$ cat src/rtl/flp_tree_sequencer.sv
// flp_tree_sequencer: loads NUM_INPUTS codes onto the adder-tree bus, waits out the tree latency, then offers the captured sum.
// Ports: flush_i aborts to LOAD; in_valid_i/in_ready_o/in_data_i element stream; tree_bus_o packed tree operands;
// tree_exp_i/tree_mant_i tree result; sum_valid_o/sum_ready_i/sum_exp_o/sum_mant_o result stream; busy_o in WAIT/OUT;
// sum_count_o counts accepted sums (wraps).
module flp_tree_sequencer #(
   parameter int NUM_INPUTS   = 10,
   parameter int EXP_WIDTH    = 9,
   parameter int MANT_WIDTH   = 8,
   parameter int TREE_LATENCY = 4
) (
   input  logic                             clk,
   input  logic                             rst,
   input  logic                             flush_i,
   input  logic                             in_valid_i,
   output logic                             in_ready_o,
   input  logic [MANT_WIDTH-1:0]            in_data_i,
   output logic [NUM_INPUTS*MANT_WIDTH-1:0] tree_bus_o,
   input  logic [EXP_WIDTH-1:0]             tree_exp_i,
   input  logic [MANT_WIDTH-1:0]            tree_mant_i,
   output logic                             sum_valid_o,
   input  logic                             sum_ready_i,
   output logic [EXP_WIDTH-1:0]             sum_exp_o,
   output logic [MANT_WIDTH-1:0]            sum_mant_o,
   output logic                             busy_o,
   output logic [15:0]                      sum_count_o
);
   localparam int IW = $clog2(NUM_INPUTS);
   localparam int CW = $clog2(TREE_LATENCY + 1);
   typedef enum logic [1:0] {ST_LOAD, ST_WAIT, ST_OUT} state_t;
   state_t                          state_q, state_d;
   logic [IW-1:0]                   idx_q, idx_d;
   logic [CW-1:0]                   wait_q, wait_d;
   logic [NUM_INPUTS*MANT_WIDTH-1:0] bus_q, bus_d;
   logic [EXP_WIDTH-1:0]            exp_q, exp_d;
   logic [MANT_WIDTH-1:0]           mant_q, mant_d;
   logic [15:0]                     cnt_q, cnt_d;
   always_ff @(posedge clk or posedge rst) begin
      if (rst) begin
         state_q <= ST_LOAD;
         idx_q   <= '0;
         wait_q  <= '0;
         bus_q   <= '0;
         exp_q   <= '0;
         mant_q  <= '0;
         cnt_q   <= '0;
      end else begin
         state_q <= state_d;
         idx_q   <= idx_d;
         wait_q  <= wait_d;
         bus_q   <= bus_d;
         exp_q   <= exp_d;
         mant_q  <= mant_d;
         cnt_q   <= cnt_d;
      end
   end
   // Capture happens on the edge where wait_q is already zero, giving the tree TREE_LATENCY+1 edges of a stable bus.
   always_comb begin
      state_d = state_q;
      idx_d   = idx_q;
      wait_d  = wait_q;
      bus_d   = bus_q;
      exp_d   = exp_q;
      mant_d  = mant_q;
      cnt_d   = cnt_q;
      if (flush_i) begin
         state_d = ST_LOAD;
         idx_d   = '0;
         wait_d  = '0;
         bus_d   = '0;
      end else begin
         case (state_q)
            ST_LOAD: if (in_valid_i) begin
               bus_d[idx_q*MANT_WIDTH +: MANT_WIDTH] = in_data_i;
               idx_d   = (idx_q == IW'(NUM_INPUTS - 1)) ? '0 : idx_q + 1'b1;
               wait_d  = (idx_q == IW'(NUM_INPUTS - 1)) ? CW'(TREE_LATENCY) : wait_q;
               state_d = (idx_q == IW'(NUM_INPUTS - 1)) ? ST_WAIT : ST_LOAD;
            end
            ST_WAIT: if (wait_q == '0) begin
               exp_d   = tree_exp_i;
               mant_d  = tree_mant_i;
               state_d = ST_OUT;
            end else begin
               wait_d = wait_q - 1'b1;
            end
            ST_OUT: if (sum_ready_i) begin
               cnt_d   = cnt_q + 1'b1;
               state_d = ST_LOAD;
            end
            default: state_d = ST_LOAD;
         endcase
      end
   end
   assign in_ready_o  = (state_q == ST_LOAD);
   assign sum_valid_o = (state_q == ST_OUT);
   assign busy_o      = (state_q == ST_WAIT) || (state_q == ST_OUT);
   assign tree_bus_o  = bus_q;
   assign sum_exp_o   = exp_q;
   assign sum_mant_o  = mant_q;
   assign sum_count_o = cnt_q;
endmodule

$ cat config.mk
export PLATFORM = ihp-sg13g2
export DESIGN_NAME = flp_tree_sequencer
export DESIGN_NICKNAME = d
export VERILOG_FILES = /design/src/rtl/flp_tree_sequencer.sv
export SDC_FILE = /design/constraint.sdc
export NUM_CORES = 1
export LEC_CHECK = 0
export ABC_AREA = 1
export BUFFER_PORTS_ARGS = -buffer_cell sg13g2_buf_2
export CORE_ASPECT_RATIO = 2
export CORE_UTILIZATION = 40
export DETAILED_ROUTE_END_ITERATION = 12
export PLACE_DENSITY = 0.66
export SYNTH_ARGS = -nofsm -noshare
export SYNTH_HDL_FRONTEND = slang
export SYNTH_SLANG_ARGS = --single-unit
$ cat constraint.sdc
create_clock -name clk -period 3.8 [get_ports clk]
set_clock_uncertainty 0.2 [all_clocks]
set_input_delay 0.38 -clock clk [delete_from_list [all_inputs] [get_ports clk]]
set_output_delay 0.38 -clock clk [all_outputs]
set_load 0.1 [all_outputs]
==> results of run 1 <==
[area by class of cell]
| class | count | share of cell area, % |
|---|---|---|
| clock buffer | 49 | 11.52 |
| multi-input combinational | 330 | 23.87 |
| sequential | 122 | 45.76 |
| timing repair buffer | 208 | 14.89 |
| inverter | 86 | 3.709 |
| clock inverter | 6 | 0.2501 |
[layout by cell type, fill, tap and decap left out]
master	count
sg13g2_nor2_2	7
sg13g2_a21oi_1	5
sg13g2_nand2b_1	3
sg13g2_nand4_1	21
sg13g2_dlygate4sd3_1	19
sg13g2_nor3_2	5
sg13g2_nand3_1	24
sg13g2_xor2_1	6
sg13g2_xnor2_1	11
sg13g2_dfrbpq_1	122
sg13g2_nor2b_1	4
sg13g2_inv_4	2
sg13g2_mux2_1	17
sg13g2_inv_1	87
sg13g2_buf_2	145
sg13g2_o21ai_1	90
sg13g2_nor2_1	43
sg13g2_and3_1	2
sg13g2_buf_1	44
sg13g2_inv_2	3
sg13g2_a21o_1	1
sg13g2_nor3_1	5
sg13g2_nand2_1	82
sg13g2_nand2_2	3
sg13g2_buf_16	16
sg13g2_buf_8	33
sg13g2_or2_1	1
[critical path: stages, from the launching register on]
cell and delay (ns):
sg13g2_dfrbpq_1 0.23, sg13g2_nor2_2 0.13, sg13g2_nand2_2 0.12, sg13g2_nor2_2 0.10
sg13g2_inv_2 0.08, sg13g2_o21ai_1 0.32, sg13g2_buf_1 0.21, sg13g2_buf_1 0.16
sg13g2_nand4_1 0.16, sg13g2_o21ai_1 0.07
[worst paths after layout]
path / start / endpoint / slack (ns) / depth (start not counted)
setup / recovery: state_q[0]$_DFFE_PP0P_ / tree_bus_o[17]$_DFFE_PP0P_ / 1.88 / 9
hold / removal: in_data_i[2] / tree_bus_o[18]$_DFFE_PP0P_ / 0.02 / 3
setup reg to reg: state_q[0]$_DFFE_PP0P_ / tree_bus_o[17]$_DFFE_PP0P_ / 1.88 / 9
hold reg to reg: tree_bus_o[12]$_DFFE_PP0P_ / tree_bus_o[12]$_DFFE_PP0P_ / 0.08 / 2
max in group asynchronous: rst / sum_count_o[10]$_DFFE_PP0P_ / 2.24 / 6
min in group asynchronous: rst / tree_bus_o[27]$_DFFE_PP0P_ / 0.15 / 2
[flip-flops by register name, indices dropped and copies added (netlist names)]
signal and flops:
tree_bus_o 80, sum_count_o 16, sum_exp_o 9, sum_mant_o 8
idx_q 4, wait_q 3, state_q 2
[kinds of logic after synthesis]
kind of cell              after synthesis
DFF                                   122
muxes                                  17
and+or+nand+nor                       200
buffers and inverters                 112
xor gates and xnor gates               17
AOI/OAI and AO/OA                      96
[routing by layer]
layer | GRT usage (%) | routed length, um
Metal5 | 0 | 0
Metal4 | 0.3587 | 505
Metal2 | 21.99 | 12340
Metal3 | 12.20 | 9469
[through the flow]
stage | area (sq um) | hold WS, ns | util [%]
after floorplan | 9854 | 0.06735 | -
after global placement | 11210 | 0.07983 | 46.33
after detailed placement | 11210 | 0.08061 | 46.33
after CTS | 13040 | 0.001897 | 53.89
after global routing | 13060 | 0.0001000 | 53.96
final | 13060 | 0.02120 | 53.96
[power by group through the flow]
stage / logic [mW] / registers (mW) / clock network (mW)
2_1_floorplan: 0.0830 / 1.82 / 0
3_3_place_gp: 0.174 / 1.78 / 0
3_5_place_dp: 0.177 / 1.78 / 0
4_1_cts: 0.189 / 1.76 / 1.76
5_1_grt: 0.206 / 1.76 / 1.83
6_report: 0.189 / 1.76 / 1.74
==> metrics, run 1 <==
Pint 3.053 mW; Core ar. 24,200 sq um; XOR/XNOR Fraction of Synth Area 2.504%; fraction of layout cells with a size suffix above 1 a little over a quarter; synthesized-area fraction occupied by ao, oa, aoi and oai cells 8.875%; count of yosys warnings during synthesis 1; total of endpoints with negative setup slack in the final report 0; Worst-Margin Slew ~0.38 ns; flip-flop and latch count after synthesis 122; Post-Synthesis Net Count about 590; top-count cell post-synth sg13g2_dfrbpq_1; maximum frequency from static timing analysis 521.7 MHz; power share of the sequential group approximately 48%; area taken by multi-input logic gates 3117 sq um; maximum level of the CTS H-tree 5; CP required 3.83 ns; number of well-tap cells placed 0; number of buffers inserted during clock tree synthesis slightly below 50; global-route wire length before repair 34.68 mm; commonest cells in the synthesized netlist sg13g2_dfrbpq_1, sg13g2_o21ai_1, sg13g2_nand2_1; x dimension of the die between 100 and 150 um; smallest setup slack after layout 1.883 ns; final cell count without fillers roughly 800; total of cells resized after clock tree synthesis 0; switching power as a share of total power 17.33%; setup TNS after final layout 0 ns; synthesis-to-layout area growth 32.54%; Clock Latency Late Sink 0.36 ns; initial antenna violation count 0; # port buffers ~150; post-detailed-route count of antenna-violating nets 0; Setup CP Type flop to flop; post-route minimum period 1.917 ns; pre-CTS setup slack 1.827 ns; part of the Yosys area used for sequential elements around three fifths; Top FF cell, synth sg13g2_dfrbpq_1; total wire length 22.32 mm; CTS sink count 122; top cell type by total area after synthesis sg13g2_dfrbpq_1; post-synthesis cell count 564; violated checks max-fanout violations; synthesized-area fraction occupied by and/or/nand/nor cells 17.12%; ANT cells 0; RSZ-0062 raised after global routing no; synthesized area 9854 sq um; number of buffers on the longest clock path 3; starting density of the core between 40% and 50%; area of all sequential standard cells 5977 sq um; share of total power in combinational logic 5.1%; Max Cap Violations 0; DRC violations left 0; clock network fraction of design power 47.2%; Final Hold Violating Endpoints 0; cell count after placement between 700 and 800; synthesized area per cell 17.47 sq um; root cell of the clock tree sg13g2_buf_8; total routing usage reported by global routing under 10%; TritonCTS clock tree built; average wire per standard cell 27.86 um; number of fill cells in the layout 1,345; synth top area cells sg13g2_dfrbpq_1, sg13g2_o21ai_1, sg13g2_nand2_1, sg13g2_inv_1, sg13g2_nor2_1; clock transition time at the flip-flop clock pins of the worst setup and hold paths 0.02 ns; Slew Viols, Final 0; first-iteration detailed-routing DRC count 174; combinational family with the most area after synthesis simple AND/OR/NAND/NOR gates; number of max-fanout violations in the final report 1; Worst Path Arrival 1.94 ns; relative max-transition margin between 80% and 90%; switching power 0.6402 mW; highest fanout seen on the critical path 7; leak pwr approximately 790 nW; overall die height 257.0 um; area share of the leading cell type in the synthesized netlist 60.65%; via count of the first global-routing pass just under 5,000; number of top-level design ports 146; total number of nets in the final design 827; via count about 4,600; DP HPWL 17.07 mm; number of buffers added to fix hold violations after cts 18; path class of the lowest-slack min-delay path input pin to flop; number of library cell types mapped by synthesis 26; final global-route overflow total 0; largest net degree at the start of global routing 17; crit share post-route 50.44%; total power after layout 3.694 mW; CP startpoint kind flop; site row count 58; post-CTS setup buffers 0; final weighted congestion of routability-driven global placement 0.5719; peak supply drop approximately 6300 uV; outcome finished with violations; endpoint class of the critical path flop; total power per unit cell area roughly 280 nW/um^2; Die Footprint between 30,000 and 40,000 sq um; number of vias per cell after detailed routing 5.755; portion of netlist area occupied by mux cells 3.130%; DRT Pass-1 Iters 4
Note: power is estimated with default switching activity, not from simulation.
==> inputs of run 2 (changes only) <==
Settings changed: ABC_AREA 1 to 0, PLACE_DENSITY 0.66 to 0.68.
Clock period 3.8 ns to 1.63 ns, I/O delays scaled along.
==> run 2 against run 1 <==
The flow still finishes with violations (max-fanout violations). Flip-flop and latch count is the same. Global-route usage is essentially flat. Register-to-register slack lost 1.8 ns. Sequential share of layout area shrank 1.5 points. Die area grew 2.7%. Clock power grew 130%. Total power grew 140%. Critical path depth shrank 2. Synthesized cell count shrank 7.4%. Worst hold slack gained 0.060 ns. Via count shrank 1.2%.
==> metrics, run 2 <==
top-count cell post-synth sg13g2_dfrbpq_1; final weighted congestion of routability-driven global placement 0.5350 (-6.5%); area share of the leading cell type in the synthesized netlist 58.66% (-2.0 points); number of library cell types mapped by synthesis 35 (+35%); commonest cells in the synthesized netlist sg13g2_dfrbpq_1, sg13g2_nand2_1, sg13g2_mux2_1; total of endpoints with negative setup slack in the final report 0 (unchanged); synth top area cells sg13g2_dfrbpq_1, sg13g2_mux2_1, sg13g2_nand2_1, sg13g2_nor2b_1, sg13g2_a21oi_1; peak supply drop 8158 uV (+30%); number of buffers inserted during clock tree synthesis 49 (unchanged); count of yosys warnings during synthesis 1 (unchanged); site row count 59 (+1.7%); reg2reg setup slack 0.08 ns (-1.80 ns); pre-CTS setup slack 0.07426 ns (-1.753 ns); number of flip-flops in the largest register 80 (unchanged); Final Hold Violating Endpoints 0 (unchanged); peak per-stage delay on the critical path 0.25 ns (-0.07 ns); utilization of the core after routing 53.85% (-0.11 points); DRT Pass-1 Iters 4 (unchanged); RSZ-0062 raised after global routing no; crit share post-route 94.81% (+44 points); total power per unit cell area 644.3 nW/um^2 (+130%); CTS sink count 122 (unchanged); Non-Filler Cell Area, Final 13,490 sq um (+3.3%); outcome finished with violations; relative max-transition margin 84.88% (about the same); commonest non-fill, non-tap cells in the layout sg13g2_buf_2, sg13g2_dfrbpq_1, sg13g2_nand2_1; cell count after placement 680 (-6.5%); CP startpoint kind flop; most common cell after layout, fill and taps aside sg13g2_buf_2; highest fanout seen on the critical path 8 (+1); Clock Latency Late Sink 0.36 ns (about the same); average wire per standard cell 30.74 um (+10%); flip-flop and latch count after synthesis 122 (unchanged); path class of the lowest-slack min-delay path flop to flop; starting density of the core 40.67% (-0.041 points); smallest setup slack after layout 0.08466 ns (-1.799 ns); part of the Yosys area used for sequential elements 58.66% (-2.0 points); leak pwr 824.6 nW (+4.6%); TritonCTS clock tree built; number of max-fanout violations in the final report 1 (unchanged); maximum level of the CTS H-tree 5 (unchanged); synthesized area 10,190 sq um (+3.4%); Setup CP Type flop to flop; post-synthesis cell count 522 (-7.4%); post-CTS setup buffers 0 (unchanged); Worst-Margin Slew 0.3792 ns (-0.001825 ns); endpoint class of the critical path flop; final global-route overflow total 0 (unchanged); ANT cells 0 (unchanged); worst hold slack 0.08082 ns (+0.05962 ns); via count 4,556 (-1.2%); initial antenna violation count 0 (unchanged); Max Cap Violations 0 (unchanged); via count of the first global-routing pass 4,806 (-2.9%); number of vias per cell after detailed routing 5.963 (+3.6%); largest net degree at the start of global routing 17 (unchanged); Worst Path Arrival 1.57 ns (-0.37 ns); clock transition time at the flip-flop clock pins of the worst setup and hold paths 0.02 ns (about the same); global-route wire length before repair 35.48 mm (+2.3%); post-route minimum period 1.545 ns (-0.3713 ns); top cell type by total area after synthesis sg13g2_dfrbpq_1; number of well-tap cells placed 0 (unchanged); number of fill cells in the layout 1,374 (+2.2%); Critical Path, Cell by Cell buf_1 > inv_1 > nand4_1 > buf_1 > buf_1 > nand3b_1 > o21ai_1; Core ar. 25,050 sq um (+3.5%); x dimension of the die 147.9 um (+1.3%); final cell count without fillers 764 (-4.6%); Slew Viols, Final 0 (unchanged); Post-DP Area 11,470 sq um (+2.3%); Max stage delay cell, worst path sg13g2_dfrbpq_1; CP required 1.65 ns (-2.18 ns); synthesis-to-layout area growth 32.39%; first-iteration detailed-routing DRC count 239 (+37%); synthesized area per cell 19.52 sq um (+12%); number of buffers on the longest clock path 3 (unchanged); # port buffers 145 (unchanged); total routing usage reported by global routing 8.315% (about the same); total power after layout 8.691 mW (+140%); DP HPWL 17.71 mm (+3.8%); number of top-level design ports 146 (unchanged); overall die height 260.7 um (+1.4%); maximum frequency from static timing analysis 647.1 MHz (+24%); DRC violations left 0 (unchanged); violated checks max-fanout violations; fraction of layout cells with a size suffix above 1 27.62% (+0.90 points); post-detailed-route count of antenna-violating nets 0 (unchanged); total wire length 23.49 mm (+5.2%); total number of nets in the final design 790 (-4.5%); setup TNS after final layout 0 ns (unchanged); Die Footprint 38,540 sq um (+2.7%); Most Frequent Cell on Critical Path sg13g2_buf_1; Post-Synthesis Net Count 552 (-7.1%); Top FF cell, synth sg13g2_dfrbpq_1; root cell of the clock tree sg13g2_buf_8
run 2: changes by cell type in the layout (fill, tap and decap cells not counted), sizes merged, moves of 16 or more:
cell / before / now
a21oi: 5 / 39
buf: 238 / 254
inv: 92 / 23
mux2: 17 / 49
nand2: 85 / 59
nor2: 50 / 8
nor2b: 4 / 45
o21ai: 90 / 29
run 2: critical path, delay by kind of cell (launching register included):
kind,cells,cell delay [ns]
buffers and inverters,4,0.71
DFF,1,0.25
AOI/OAI and AO/OA,1,0.06
and+or+nand+nor,2,0.19
run 2: logic make-up after synthesis:
group	share of synthesized area, %
xor gates and xnor gates	2.422
and+or+nand+nor	18.15
DFF	58.66
buffers and inverters	5.752
AOI/OAI and AO/OA	6.286
muxes	8.727
run 2: where the power goes:
part | total [mW] | internal, mW | switching [mW]
clock | 4.05 | 2.91 | 1.14
combinational | 0.495 | 0.161 | 0.333
sequential | 4.14 | 4.12 | 0.0231
total | 8.69 | 7.19 | 1.50
run 2: timing repair:
| item | in CTS | in global routing |
|---|---|---|
| hold endpoints to repair | 111 | 0 |
| hold buffers | 29 | 0 |
| setup endpoints to repair | 0 | 6 |
| gates resized for setup | 0 | 3 |
run 2: layer usage:
layer / wire length [um] / global-route usage (%) / share of wire [%] / vias to the layer above
Metal4: 857 / 0.1046 / 3.6 / 0
Metal2: 12970 / 22.19 / 55 / 2114
Metal5: 0 / 0 / 0 / -
Metal1: - / - / - / 2328
Metal3: 9663 / 12.01 / 41 / 114
run 2: path summary, 6_finish.rpt:
path / to / depth (start not counted) / from
setup reg to reg: tree_bus_o[50]$_DFFE_PP0P_ / 7 / idx_q[0]$_DFFE_PP0P_
setup / recovery: tree_bus_o[50]$_DFFE_PP0P_ / 7 / idx_q[0]$_DFFE_PP0P_
hold / removal: sum_count_o[15]$_DFFE_PP0P_ / 1 / sum_count_o[15]$_DFFE_PP0P_
max in group asynchronous: sum_exp_o[4]$_DFFE_PP0P_ / 5 / rst
hold reg to reg: sum_count_o[15]$_DFFE_PP0P_ / 1 / sum_count_o[15]$_DFFE_PP0P_
min in group asynchronous: sum_count_o[12]$_DFFE_PP0P_ / 4 / rst
run 2: layout make-up:
type | instances | area [sq um] | share of cell area [%]
Clock inverter | 6 | 32.66 | 0.2421
Timing Repair Buffer | 234 | 2246 | 16.65
Sequential cell | 122 | 5977 | 44.31
Multi-Input combinational cell | 336 | 3629 | 26.90
Clock buffer | 49 | 1504 | 11.15
Inverter | 17 | 99.79 | 0.7398
==> inputs of run 3 (changes only) <==
==> constraint.sdc (replaced) <==
create_clock -name clk -period 1.63 [get_ports clk]
set_clock_uncertainty 0.2 [all_clocks]
set_input_delay 0.0815 -clock clk [delete_from_list [all_inputs] [get_ports clk]]
set_output_delay 0.0815 -clock clk [all_outputs]
set_load 0.1 [all_outputs]
==> run 3 against run 2 <==
The run still ends with max-fanout violations unresolved. Total power down 0.18%. Worst hold slack got worse by 0.012 ns. Flip-flop and latch count is the same. Utilization grew 0.18 points. Sequential share of layout area shrank 0.15 points. Combinational power about the same. Via count increased by 2.3%. Global-route usage down 0.12 points.
==> metrics, run 3 (synthesis gave the netlist of run 2 again) <==
outcome finished with violations; violated checks max-fanout violations; total number of nets in the final design 792 (+0.25%); average wire per standard cell 30.25 um (-1.6%); fraction of layout cells with a size suffix above 1 27.68% (+0.058 points); leak pwr 826.5 nW (+0.22%); Final Hold Violating Endpoints 0 (unchanged); total of endpoints with negative setup slack in the final report 0 (unchanged); ANT cells 0 (unchanged); number of fill cells in the layout 1,344 (-2.2%); final weighted congestion of routability-driven global placement 0.5426 (+1.4%); smallest setup slack after layout 0.09360 ns (+0.008938 ns); CP startpoint kind flop; clock transition time at the flip-flop clock pins of the worst setup and hold paths 0.02 ns (about the same); post-detailed-route count of antenna-violating nets 0 (unchanged); number of buffers on the longest clock path 3 (unchanged); Die Footprint 38,540 sq um (unchanged); global-route wire length before repair 35.37 mm (-0.30%); first-iteration detailed-routing DRC count 338 (+41%); DRC violations left 0 (unchanged); TritonCTS clock tree built; final global-route overflow total 0 (unchanged); root cell of the clock tree sg13g2_buf_8; number of buffers inserted during clock tree synthesis 49 (unchanged); Worst Hold Launch flush_i; RSZ-0062 raised after global routing no; number of flip-flops in the largest register 80 (unchanged); DP HPWL 17.69 mm (-0.16%); relative max-transition margin 84.89% (about the same); # port buffers 145 (unchanged); x dimension of the die 147.9 um (unchanged); total power after layout 8.675 mW (-0.18%); largest net degree at the start of global routing 17 (unchanged); Critical Path, Cell by Cell or2_1 > inv_2 > nand4_1 > buf_2 > mux2_1 > nor2b_1; overall die height 260.7 um (unchanged); most common cell after layout, fill and taps aside sg13g2_buf_2; number of vias per cell after detailed routing 6.086 (+2.1%); maximum level of the CTS H-tree 5 (unchanged); number of top-level design ports 146 (unchanged); path class of the lowest-slack min-delay path input pin to flop; Core ar. 25,050 sq um (unchanged); number of max-fanout violations in the final report 1 (unchanged); post-route minimum period 1.536 ns (-0.008938 ns); Worst Path Arrival 1.57 ns (about the same); beginning of the critical path state_q[1]$_DFFE_PP0P_; Slew Viols, Final 0 (unchanged); commonest non-fill, non-tap cells in the layout sg13g2_buf_2, sg13g2_dfrbpq_1, sg13g2_nand2_1; initial antenna violation count 0 (unchanged); Setup CP Type flop to flop; Max Cap Violations 0 (unchanged); endpoint class of the critical path flop; number of well-tap cells placed 0 (unchanged); maximum frequency from static timing analysis 650.9 MHz (+0.58%); via count of the first global-routing pass 4,806 (unchanged); Worst-Margin Slew 0.3789 ns (-0.0003078 ns); highest fanout seen on the critical path 8 (unchanged); peak per-stage delay on the critical path 0.23 ns (-0.02 ns); CP required 1.66 ns (about the same); setup TNS after final layout 0 ns (unchanged); CTS sink count 122 (unchanged); crit share post-route 94.26% (-0.55 points); via count 4,662 (+2.3%); cell count after placement 682 (+0.29%); Max stage delay cell, worst path sg13g2_dfrbpq_1; site row count 59 (unchanged); Post-DP Area 11,520 sq um (+0.44%); reg2reg setup slack 0.09 ns (about the same); total wire length 23.17 mm (-1.4%); reg2reg start state_q[1]$_DFFE_PP0P_; total routing usage reported by global routing 8.192% (-0.12 points); Non-Filler Cell Area, Final 13,530 sq um (+0.34%); DRT Pass-1 Iters 4 (unchanged); Clock Latency Late Sink 0.36 ns (about the same); post-CTS setup buffers 0 (unchanged); final cell count without fillers 766 (+0.26%); peak supply drop 6257 uV (-23%); total power per unit cell area 641.0 nW/um^2 (-0.52%); starting density of the core 40.67% (unchanged); synthesis-to-layout area growth 32.84%; pre-CTS setup slack 0.1163 ns (+0.04199 ns)
run 3: layer usage:
metal	vias to the layer above	share of wire (%)	global-route usage (%)	wire, um
Metal2	2180	55	21.75	12760
Metal5	-	0	0	0
Metal4	0	3.5	0.04650	803
Metal1	2343	-	-	-
Metal3	139	41	11.97	9609
run 3: report_power, final:
group | internal (mW) | switching [mW] | total (mW)
registers | 4.12 | 0.0229 | 4.14
clock network | 2.91 | 1.12 | 4.04
logic | 0.161 | 0.334 | 0.495
run 3: repair_timing:
item / in CTS / in global routing
hold buffers: 29 / 0
hold endpoints to repair: 126 / 0
setup endpoints to repair: 0 / 1
resized for setup: 0 / 1
run 3: area by class of cell:
cell class / count / area [sq um] / share of cell area [%]
Timing Repair Buffer: 236 / 2299 / 16.99
Inverter: 17 / 96.16 / 0.7106
Sequential cell: 122 / 5977 / 44.16
Clock inverter: 6 / 32.66 / 0.2413
Clock buffer: 49 / 1504 / 11.11
Multi-Input combinational cell: 336 / 3625 / 26.79
run 3: critical path: cells and delay by family, from the launching register on:
family,cells,cell delay [ns]
simple gates,3,0.52
buf+inv,2,0.29
flops,1,0.23
mux,1,0.16
run 3: final timing paths:
check | endpoint | depth (start not counted)
min | tree_bus_o[65]$_DFFE_PP0P_ | 3
max in group asynchronous | sum_mant_o[1]$_DFFE_PP0P_ | 5
min reg2reg | sum_count_o[15]$_DFFE_PP0P_ | 1
min in group asynchronous | tree_bus_o[37]$_DFFE_PP0P_ | 4
max | tree_bus_o[76]$_DFFE_PP0P_ | 6
max reg2reg | tree_bus_o[76]$_DFFE_PP0P_ | 6
run 3: metrics by stage:
step	hold slack, ns	util [%]
after floorplan	0.01280	-
after global placement	0.07449	45.98
after detailed placement	0.07162	45.98
after CTS	0.04870	54.01
after global routing	0.05649	54.03
final	0.06928	54.03
